## src/rtl/alu_writeback_pkg.sv

```systemverilog
// Shared types and constants for the ALU writeback stage.
package alu_writeback_pkg;

  localparam int unsigned WB_DATA_WIDTH = 8;
  localparam int unsigned WB_ADDR_WIDTH = 5;
  localparam int unsigned OPSEL_WIDTH   = 4;

  // ALU operation codes; 11..15 are undefined and take the single-byte path.
  localparam logic [OPSEL_WIDTH-1:0] OPSEL_NONE  = 4'd0;
  localparam logic [OPSEL_WIDTH-1:0] OPSEL_ADD   = 4'd1;
  localparam logic [OPSEL_WIDTH-1:0] OPSEL_ADC   = 4'd2;
  localparam logic [OPSEL_WIDTH-1:0] OPSEL_SUB   = 4'd3;
  localparam logic [OPSEL_WIDTH-1:0] OPSEL_SBC   = 4'd4;
  localparam logic [OPSEL_WIDTH-1:0] OPSEL_AND   = 4'd5;
  localparam logic [OPSEL_WIDTH-1:0] OPSEL_OR    = 4'd6;
  localparam logic [OPSEL_WIDTH-1:0] OPSEL_EOR   = 4'd7;
  localparam logic [OPSEL_WIDTH-1:0] OPSEL_MUL   = 4'd8;
  localparam logic [OPSEL_WIDTH-1:0] OPSEL_MULS  = 4'd9;
  localparam logic [OPSEL_WIDTH-1:0] OPSEL_MULSU = 4'd10;

  // Writeback sequencer states.
  typedef enum logic [1:0] {
    WB_IDLE = 2'd0,
    WB_ONE  = 2'd1,
    WB_LO   = 2'd2,
    WB_HI   = 2'd3
  } wb_state_t;

  // True for operations returning a 16-bit product.
  function automatic logic is_mul_op(input logic [OPSEL_WIDTH-1:0] op);
    return (op == OPSEL_MUL) || (op == OPSEL_MULS) || (op == OPSEL_MULSU);
  endfunction

endpackage

```

## src/rtl/alu_writeback_if.sv

```systemverilog
// ALU result bundle handshake between the ALU (master) and writeback (slave).
interface alu_writeback_if
  import alu_writeback_pkg::*;
#(
  parameter int unsigned DATA_WIDTH = WB_DATA_WIDTH,
  parameter int unsigned ADDR_WIDTH = WB_ADDR_WIDTH
);
  logic                    valid_in;
  logic                    ready_out;
  logic [OPSEL_WIDTH-1:0]  opsel;
  logic [ADDR_WIDTH-1:0]   rd_addr;
  logic [DATA_WIDTH-1:0]   alu_out;
  logic [2*DATA_WIDTH-1:0] mul_out;
  logic [DATA_WIDTH-1:0]   flags_in;
  logic                    wb_en;
  logic                    sreg_en;

  modport master (
    output valid_in, opsel, rd_addr, alu_out, mul_out, flags_in, wb_en, sreg_en,
    input  ready_out
  );

  modport slave (
    input  valid_in, opsel, rd_addr, alu_out, mul_out, flags_in, wb_en, sreg_en,
    output ready_out
  );
endinterface

```

## src/rtl/alu_writeback.sv

```systemverilog
// Sequences ALU results into a single-write-port register file and owns SREG.
// A 16-bit product is written as two consecutive byte writes (low, then high).
module alu_writeback
  import alu_writeback_pkg::*;
#(
  parameter int unsigned            DATA_WIDTH  = WB_DATA_WIDTH,
  parameter int unsigned            ADDR_WIDTH  = WB_ADDR_WIDTH,
  parameter logic [ADDR_WIDTH-1:0]  MUL_LO_ADDR = '0,
  parameter logic [ADDR_WIDTH-1:0]  MUL_HI_ADDR = ADDR_WIDTH'(1),
  parameter logic [DATA_WIDTH-1:0]  SREG_RESET  = '0
) (
  input  logic                  clk,
  input  logic                  reset,
  alu_writeback_if.slave        bus,
  output logic                  rf_we,
  output logic [ADDR_WIDTH-1:0] rf_waddr,
  output logic [DATA_WIDTH-1:0] rf_wdata,
  output logic [DATA_WIDTH-1:0] sreg,
  output logic                  done
);

  wb_state_t             state_q, state_d;
  logic                  ready_q, ready_d;
  logic                  we_d, done_d;
  logic [ADDR_WIDTH-1:0] waddr_d;
  logic [DATA_WIDTH-1:0] wdata_d, sreg_d;
  // Only the parts of the bundle needed after the accept cycle are captured;
  // the first write of every bundle is registered straight from the inputs.
  logic                  wb_en_q, wb_en_d;
  logic [DATA_WIDTH-1:0] mul_hi_q, mul_hi_d;
  logic                  accept;

  assign accept        = bus.valid_in & ready_q;
  assign bus.ready_out = ready_q;

  // Next state and next registered outputs.
  always_comb begin
    state_d  = WB_IDLE;
    ready_d  = 1'b1;
    we_d     = 1'b0;
    waddr_d  = '0;
    wdata_d  = '0;
    done_d   = 1'b0;
    sreg_d   = sreg;
    wb_en_d  = wb_en_q;
    mul_hi_d = mul_hi_q;

    case (state_q)
      WB_LO: begin
        state_d = WB_HI;
        we_d    = wb_en_q;
        waddr_d = wb_en_q ? MUL_HI_ADDR : '0;
        wdata_d = wb_en_q ? mul_hi_q : '0;
        done_d  = 1'b1;
      end
      default: begin
        if (accept) begin
          wb_en_d  = bus.wb_en;
          mul_hi_d = bus.mul_out[2*DATA_WIDTH-1:DATA_WIDTH];
          if (bus.sreg_en) sreg_d = bus.flags_in;
          we_d = bus.wb_en;
          if (is_mul_op(bus.opsel)) begin
            state_d = WB_LO;
            ready_d = 1'b0;
            waddr_d = bus.wb_en ? MUL_LO_ADDR : '0;
            wdata_d = bus.wb_en ? bus.mul_out[DATA_WIDTH-1:0] : '0;
          end else begin
            state_d = WB_ONE;
            done_d  = 1'b1;
            waddr_d = bus.wb_en ? bus.rd_addr : '0;
            wdata_d = bus.wb_en ? bus.alu_out : '0;
          end
        end
      end
    endcase
  end

  // State, capture and output registers with synchronous reset.
  always_ff @(posedge clk) begin
    if (reset) begin
      state_q  <= WB_IDLE;
      ready_q  <= 1'b1;
      rf_we    <= 1'b0;
      rf_waddr <= '0;
      rf_wdata <= '0;
      done     <= 1'b0;
      sreg     <= SREG_RESET;
      wb_en_q  <= 1'b0;
      mul_hi_q <= '0;
    end else begin
      state_q  <= state_d;
      ready_q  <= ready_d;
      rf_we    <= we_d;
      rf_waddr <= waddr_d;
      rf_wdata <= wdata_d;
      done     <= done_d;
      sreg     <= sreg_d;
      wb_en_q  <= wb_en_d;
      mul_hi_q <= mul_hi_d;
    end
  end

endmodule

```

## src/flat_wrapper.sv

```systemverilog
// flat-port wrapper written by rule: the top's interface ports become plain ports
module alu_writeback_flat import alu_writeback_pkg::*;
#(
  parameter int unsigned            DATA_WIDTH  = WB_DATA_WIDTH,
  parameter int unsigned            ADDR_WIDTH  = WB_ADDR_WIDTH,
  parameter logic [ADDR_WIDTH-1:0]  MUL_LO_ADDR = '0,
  parameter logic [ADDR_WIDTH-1:0]  MUL_HI_ADDR = ADDR_WIDTH'(1),
  parameter logic [DATA_WIDTH-1:0]  SREG_RESET  = '0
)
  (clk, reset, rf_we, rf_waddr, rf_wdata, sreg, done, bus_valid_in, bus_opsel, bus_rd_addr, bus_alu_out, bus_mul_out, bus_flags_in, bus_wb_en, bus_sreg_en, bus_ready_out);
  alu_writeback_if #(.DATA_WIDTH(DATA_WIDTH), .ADDR_WIDTH(ADDR_WIDTH)) bus_i ();
  input  logic clk;
  input  logic reset;
  output logic rf_we;
  output logic [ADDR_WIDTH-1:0] rf_waddr;
  output logic [DATA_WIDTH-1:0] rf_wdata;
  output logic [DATA_WIDTH-1:0] sreg;
  output logic done;
  input wire logic [$bits(bus_i.valid_in)-1:0] bus_valid_in;
  input wire logic [$bits(bus_i.opsel)-1:0] bus_opsel;
  input wire logic [$bits(bus_i.rd_addr)-1:0] bus_rd_addr;
  input wire logic [$bits(bus_i.alu_out)-1:0] bus_alu_out;
  input wire logic [$bits(bus_i.mul_out)-1:0] bus_mul_out;
  input wire logic [$bits(bus_i.flags_in)-1:0] bus_flags_in;
  input wire logic [$bits(bus_i.wb_en)-1:0] bus_wb_en;
  input wire logic [$bits(bus_i.sreg_en)-1:0] bus_sreg_en;
  output wire logic [$bits(bus_i.ready_out)-1:0] bus_ready_out;
  assign bus_i.valid_in = bus_valid_in;
  assign bus_i.opsel = bus_opsel;
  assign bus_i.rd_addr = bus_rd_addr;
  assign bus_i.alu_out = bus_alu_out;
  assign bus_i.mul_out = bus_mul_out;
  assign bus_i.flags_in = bus_flags_in;
  assign bus_i.wb_en = bus_wb_en;
  assign bus_i.sreg_en = bus_sreg_en;
  assign bus_ready_out = bus_i.ready_out;
  alu_writeback #(.DATA_WIDTH(DATA_WIDTH), .ADDR_WIDTH(ADDR_WIDTH), .MUL_LO_ADDR(MUL_LO_ADDR), .MUL_HI_ADDR(MUL_HI_ADDR), .SREG_RESET(SREG_RESET)) u_core (.clk(clk), .reset(reset), .bus(bus_i), .rf_we(rf_we), .rf_waddr(rf_waddr), .rf_wdata(rf_wdata), .sreg(sreg), .done(done));
endmodule
```

## config.mk

```make
export PLATFORM = asap7
export DESIGN_NAME = alu_writeback_flat
export DESIGN_NICKNAME = d
export VERILOG_FILES = /design/src/rtl/alu_writeback_pkg.sv /design/src/rtl/alu_writeback_if.sv /design/src/rtl/alu_writeback.sv /design/src/flat_wrapper.sv
export SDC_FILE = /design/constraint.sdc
export NUM_CORES = 1
export LEC_CHECK = 0
export ABC_AREA = 0
export BUFFER_PORTS_ARGS = -buffer_cell BUFx2_ASAP7_75t_R
export CORE_AREA = 1.5 1.5 8.5 8.7
export CORNER = TC
export CTS_CLUSTER_SIZE = 24
export DETAILED_ROUTE_END_ITERATION = 7
export DIE_AREA = 0 0 10 10.2
export HOLD_SLACK_MARGIN = 10.0
export PLACE_DENSITY = 0.76
export SLEW_MARGIN = 20
export SYNTH_ARGS = -nofsm -noshare
export SYNTH_HDL_FRONTEND = slang
export SYNTH_SLANG_ARGS = --single-unit
```

## constraint.sdc

```tcl
# times in ps, capacitances in fF
create_clock -name clk -period 200 [get_ports clk]
set_input_delay 40 -clock clk [delete_from_list [all_inputs] [get_ports clk]]
set_output_delay 40 -clock clk [all_outputs]
set_load 0.5 [all_outputs]
```

-- Yosys cells after proc, flatten, opt, wreduce, memory -nomap -nowiden
Index checks and enable logic that the tools add are counted.
- equality and inequality tests: 4
- muxes and demuxes: 19
- bitwise logic cells: 3
- reductions and logical operators: 5
- operator list (operator ; number):
    8-bit 2-to-1 mux ; 6
    5-bit 2-to-1 mux ; 4
    4-bit equality test (second input constant) ; 3
    1-bit 2-to-1 mux ; 6
    2-bit 2-to-1 mux ; 3
    3-bit AND reduction ; 1
    3-bit OR reduction ; 1
    2-bit equality test (second input constant) ; 1
    1-bit logical OR ; 2
    1-bit inverter ; 2
    2-bit AND reduction ; 1
    1-bit AND ; 1
- bits in registers: 35
- bits of input ports: 46
- output and inout port bits: 24
- logic and storage cells: 40

-- Longest topological paths before layout
Gate-level depths: netlist of run 1.
- depth after elaboration: 6
- depth in mapped cells: 5
- gate-level depth less buffers: 4

-- Least setup slack after synthesis of run 1
Ideal clock, no wire load.
- path type: register -> register
- start: reg u_core.ready_q, in the netlist u_core.bus.ready_out
- end: reg u_core.sreg[4]
- setup time: 20.2 ps
- arrival time: 183.3 ps
- required time: 179.8 ps
- slack: -3.5 ps
- cell stages (with the launch flop): 6
- path buffers: 1
- period minus slack after synthesis: 203.5 ps
- cell sequence: DFFHQNx1 > INVx4 > OA211x2 > BUFx6f > NAND2x2 > OA211x2
- longest elaborated chain between the ends: 2
- ends and longest elaborated chain (item ; RTL line ; source):
    start, declared ; alu_writeback.sv:23 ; logic ready_q, ready_d;
    start signal, assigned ; alu_writeback.sv:92 ; ready_q <= ready_d;
    1-bit AND ; alu_writeback.sv:33 ; assign accept = bus.valid_in & ready_q;
    3-bit AND reduction (no line) ; n/a ;
    end signal, assigned ; alu_writeback.sv:97 ; sreg <= sreg_d;
    end, declared ; alu_writeback.sv:18 ; output logic [DATA_WIDTH-1:0] sreg,
Every way passes these cells.
A chain may end at the register's enable or synchronous reset.

-- Final worst setup path of run 1
- start: reg u_core.ready_q, in the netlist u_core.bus.ready_out
- end: reg u_core.rf_wdata[2]
- longest elaborated chain between the ends: 3
- ends and longest elaborated chain (item ; RTL line ; source):
    1-bit AND ; alu_writeback.sv:33 ;
    8-bit 2-to-1 mux ; alu_writeback.sv:57 ; if (accept) begin
    8-bit 2-to-1 mux ; alu_writeback.sv:48 ; case (state_q)
    end signal, assigned ; alu_writeback.sv:95 ; rf_wdata <= wdata_d;
    end, declared ; alu_writeback.sv:17 ; output logic [DATA_WIDTH-1:0] rf_wdata,
Every way passes these cells.

==> impl_metrics.ini, run 1 <==
[layout]
fin_area_um2 = 29.0
fill_cells = 278
multi_input_area_um2 = 8.62
stdcell_count = 296
register_area_um2 = 9.91
fin_util_pct = 59.2
nets = 291
drive_gt1_share_pct = 54.5
syn2layout_area_growth_pct = 39.5
antenna_cells = 0

[timing]
slew_viol_final = 0
whs_ps = 13.3
skew_ps = 3.28
rsz0062_at_grt = true
fmax_mhz = 4720
slew_headroom_pct = 80.2
hold_viol = 0
finalSetupViolations = 24
min_period_over_period_pct = 106
worst_pin_slew_ps = 63.4
fin_ws_ps = -11.9
fin_crit_ps = 212

[placed_design]
place_congestion = 0.500
io_buffers = 69
dp_hpwl_um = 399
place_area_um2 = 27.7
dp.cells = 283

[logic_synthesis]
syn_inst = 158
synth-async-reset-ratio_pct = 0
synth_common_cells = 34 x DFFHQNx1, 34 x INVx1, 17 x OA211x2, 16 x AO21x1
ys.flop_type = DFFHQNx1
synth.avg_cell_area_um2 = 0.131
syn_area_um2 = 20.8
synth_area_leader_cell = DFFHQNx1
synth_seq_cells = 34
synthTopCellsByArea = DFFHQNx1 48%, OA211x2 9.6%, INVx1 7.2%, AO21x1 6.7%, AO32x1 4.5%
seq_area_frac_synth_pct = 47.8
yosysWarnings = 1
synth_cell_types = 24
synthesis.nets = 204
yosys.area.top_type_share_pct = 47.8

[route]
vias_per_cell = 6.02
wl_per_cell_um = 1.71
dr_wl_m3_um = 235
drc_errors = 0
m2_length_um = 175
dr_total_vias = 1782
drtPass1Iterations = 3
wirelength_um = 505
drtAntennaViolNets = 0
dr_wl_m4_um = 43
route.top_layer_used = M5
drtIter0Drc = 17

[critical_path]
cp-startpoint = u_core.bus.ready_out
regToRegStartpoint = u_core.bus.ready_out
path_cells = INVx4, OA211x2, AND3x2, AO32x1
crit_path_top_delay_cell = DFFHQNx1
cp.arrival_ps = 251
required_ps = 239
startpoint_type = flop
critPathCaptureType = flop
crit_type = reg -> reg
slowest_delay_ps = 67
worst-path-max-fanout = 12

[clock_network]
cts_buffers = 5
cts_tree = built
clock_latency_ps = 50
cts.clk_slew.worst_paths_ps = 30
cts_buffer_depth = 2
cts-root-buf = BUFx2
cts_htree_levels = 2
cts_sinks = 34

[floorplanning]
num_io_pins = 70
initial_core_util_pct = 42.5
dieArea_um2 = 102
rows = 26
dieHeight_um = 10.2
coreArea_um2 = 48.9
die_x_um = 10

[hold_path]
hold_path_class = in -> reg
min_from = reset

[power]
power_leakage_nw = 25.5
pwr_density_cell_nw_per_um2 = 13600
ir_drop_uv = 3010

[status]
violations = negative setup slack
status = complete, but fails checks

[global_route]
grt_pass1_wl_um = 772
grt_max_degree = 28
grt_overflow_total = 0
first_global_vias = 1736
grt_usage_pct = 6.09

[flow_run]
drv_cap = 0
## cells by family (layout without fill, tap and decap cells)
logic type	after synthesis	count (layout)	share of synthesized area (%)
AOI/OAI and AO/OA	47	48	24.5
buffers and inverters	45	130	11.9
DFF	34	34	47.8
and+or+nand+nor	32	32	15.9
## registers in the layout, summed over array words and instances (netlist names)
signal and count:
u_core.bus.ready_out 1, u_core.wb_en_q 1, u_core.rf_waddr 5, u_core.state_q 2
u_core.sreg 8, u_core.mul_hi_q 8, u_core.rf_wdata 8, u_core.rf_we 1
## per-stage QoR
stage / setup WS (ps) / TNS, ps / power (W)
6_report: -11.9 / -223 / 0.000395
3_3_place_gp: -12.0 / -167 / 0.000302
4_1_cts: -10.7 / -199 / 0.000395
3_5_place_dp: -13.7 / -190 / 0.000303
5_1_grt: -16.1 / -310 / 0.000407
2_1_floorplan: -1.59 / -13.8 / 0.000272
## worst paths after layout
| path | to | slack [ps] | cells past startpoint |
|---|---|---|---|
| min | u_core.rf_we | 13 | 3 |
| min reg2reg | u_core.rf_wdata[7] | 65 | 2 |
| max | u_core.rf_wdata[2] | -12 | 4 |
| max reg2reg | u_core.rf_wdata[2] | -12 | 4 |
## critical path, delay by kind of cell (launching register included)
kind	cells	cell delay, ps
AOI/OAI and AO/OA	2	71
buffers and inverters	1	11
DFF	1	67
and+or+nand+nor	1	48
## placed cells by master (no fill, tap or decap)
master / n
AO211x2: 2
OA21x2: 3
AND4x1: 9
BUFx2: 78
AO21x1: 16
OR3x1: 2
AND3x1: 5
AOI21x1: 2
AND5x1: 1
NAND3x2: 1
BUFx4f: 1
BUFx6f: 3
INVx3: 1
AND2x2: 1
OR2x2: 9
DFFHQNx1: 34
NAND2x2: 2
NAND2x1: 1
OA211x2: 17
AND3x2: 1
INVx1: 33
INVx2: 2
BUFx3: 11
AO32x1: 8
INVx4: 1
## final cells by class
class / instances / area share [%]
sequential: 34 / 34.2
multi-input combinational: 80 / 29.7
timing repair buffer: 87 / 23.2
inverter: 37 / 5.94
tap: 52 / 5.23
clock buffer: 6 / 1.66
## power by group
| part | leakage (nW) | switching [W] | internal, W |
|---|---|---|---|
| Combinational | 17.5 | 0.0000345 | 0.0000475 |
| Clock | 0.477 | 0.0000619 | 0.0000347 |
| Sequential | 7.60 | 0.00000345 | 0.000213 |
## metal layers
layer	vias up	track usage (%)
M7	-	0
M6	0	0
M5	0	4.07
M4	51	2.75
M3	126	11.5
M2	892	11.7
M1	713	-
## repair_timing
item / 4_1_cts / 5_1_grt
cloned: 0 / 1
hold buffers: 5 / 0
endpoints found under the hold margin: 6 / 0
resized for setup: 3 / 1
pin swaps: 1 / 1
setup buffers: 1 / 0
endpoints found under the setup margin: 23 / 32
No activity file was read; power rests on OpenSTA's default activity.
==> run 2: changes to the inputs <==
SKIP_CTS_REPAIR_TIMING = 1   (was unset)
==> run 2 against run 1 <==
Net effect:
- the run still ends with negative setup slack unresolved
- core utilization did not move
- clock skew up 0.15 ps
- via count down 1.9%
- combinational power about the same
- flip-flop and latch count is the same
- hold slack worse by 0.11 ps
- global-route usage shrank 0.056 points
- routed wire length is 0.20% lower
- die area did not move
- critical path type unchanged
- highest routed layer unchanged
==> impl_metrics.ini, run 2 (synthesized netlist as in run 1, its figures left out) <==
[placed_design]
dp_hpwl_um = 399
io_buffers = 69
place_congestion = 0.500

[critical_path]
worst-path-max-fanout = 7
crit_type = reg -> reg
cp.arrival_ps = 261
critPathCaptureType = flop
worst_r2r_path_depth = 5
r2r_end = u_core.sreg[1]
cpMostUsedCell = OA211x2
slowest_delay_ps = 68
regToRegStartpoint = u_core.bus.ready_out
required_ps = 248
startpoint_type = flop
r2r_setup_slack_ps = -13
path_cells = INVx4, OA211x2, BUFx3, AO21x1, OA211x2
crit_path_top_delay_cell = DFFHQNx1

[layout]
syn2layout_area_growth_pct = 39.5
drive_gt1_share_pct = 54.5
layout_commonest_cell = BUFx2
nets = 291
fill_cells = 280
antenna_cells = 0
final_cell_mix = 78 x BUFx2, 34 x DFFHQNx1, 33 x INVx1
fin_util_pct = 59.2
top_regs = u_core.mul_hi_q: 8 flops, u_core.rf_wdata: 8 flops, u_core.sreg: 8 flops

[route]
drtIter0Drc = 14
drtAntennaViolNets = 0
dr_total_vias = 1749
drtPass1Iterations = 4
wirelength_um = 504
drc_errors = 0
vias_per_cell = 5.91
wl_per_cell_um = 1.70

[power]
pwr_density_cell_nw_per_um2 = 13700
ir_drop_uv = 3000
power_leakage_nw = 25.5

[timing]
min_period_over_period_pct = 106
rsz0062_at_grt = true
slew_headroom_pct = 80.3
whs_ps = 13.2
slew_viol_final = 0
fin_crit_ps = 213
fin_ws_ps = -12.7
hold_viol = 0
worst_pin_slew_ps = 63.2
skew_ps = 3.43
fin_setup_tns_ps = -224
finalSetupViolations = 23
fmax_mhz = 4700

[floorplanning]
coreArea_um2 = 48.9
rows = 26
dieHeight_um = 10.2
num_io_pins = 70
dieArea_um2 = 102
die_x_um = 10
initial_core_util_pct = 42.5

[clock_network]
cts.clk_slew.worst_paths_ps = 30
clock_latency_ps = 50
cts_sinks = 34
cts-root-buf = BUFx2
cts_buffer_depth = 2
cts_htree_levels = 2
cts_tree = built
cts_buffers = 5

[hold_path]
min_from = reset
hold_path_class = in -> reg
worstHoldPathCells = 3
holdPathEnd = u_core.rf_we

[global_route]
grt_max_degree = 28
grt_pass1_wl_um = 765
grt_usage_pct = 6.03
first_global_vias = 1710
grt_overflow_total = 0

[flow_run]
drv_cap = 0

[status]
status = complete, but fails checks
violations = negative setup slack
## run 2: cell counts in the layout (fill, tap and decap cells not counted)
Identical to the previous run, type by type.
## run 2: worst max-delay path by stage
| stage | start | end | slack [ps] | cells after the start |
|---|---|---|---|---|
| 4_1_cts | u_core.bus.ready_out | u_core.rf_waddr[0] | -13 | 5 |
| 3_3_place_gp | u_core.bus.ready_out | u_core.rf_waddr[0] | -12 | 5 |
| 3_5_place_dp | u_core.bus.ready_out | u_core.rf_waddr[0] | -14 | 5 |
| 5_1_grt | u_core.bus.ready_out | u_core.rf_wdata[6] | -15 | 4 |
| 2_1_floorplan | u_core.bus.ready_out | u_core.sreg[4] | -2 | 5 |
| 6_report | u_core.bus.ready_out | u_core.sreg[1] | -13 | 5 |
## run 2: area by class of cell
cell class | instances | area, um2 | share of cell area, %
well taps | 52 | 1.52 | 5.23
multi-input cells | 80 | 8.62 | 29.7
clock buffers | 6 | 0.481 | 1.66
flip-flops and latches | 34 | 9.91 | 34.2
repair buffers | 87 | 6.72 | 23.2
inverters | 37 | 1.72 | 5.94
## run 2: layer usage
layer  vias to the layer above  track usage, %  wire, um
M4                          45            2.71        40
M7                           -               0         0
M6                           0               0         0
M2                         871            11.5       178
M3                         120            11.3       238
M5                           0            4.15        46
M1                         713               -         -
## run 2: worst max-delay path: cells and delay by family (launching register included)
| kind | cells | cell delay (ps) |
|---|---|---|
| AO/OA/AOI/OAI | 3 | 104 |
| buffers and inverters | 2 | 37 |
| flip-flops | 1 | 68 |
## run 2: through the flow
| step | setup slack, ps | cell area (um2) | power (W) | std cells |
|---|---|---|---|---|
| 2_1_floorplan | -1.59 | 20.8 | 0.000272 | 158 |
| 4_1_cts | -12.6 | 28.1 | 0.000392 | 289 |
| 3_3_place_gp | -12.0 | 27.7 | 0.000302 | 283 |
| 6_report | -12.7 | 29.0 | 0.000395 | 296 |
| 3_5_place_dp | -13.7 | 27.7 | 0.000303 | 283 |
| 5_1_grt | -15.4 | 29.0 | 0.000407 | 296 |
## run 2: power by group
part           internal (W)  leakage, nW   total, W  switching, W
registers          0.000213         7.60   0.000217    0.00000346
logic             0.0000475         17.4  0.0000820     0.0000344
clock network     0.0000347        0.477  0.0000969     0.0000623
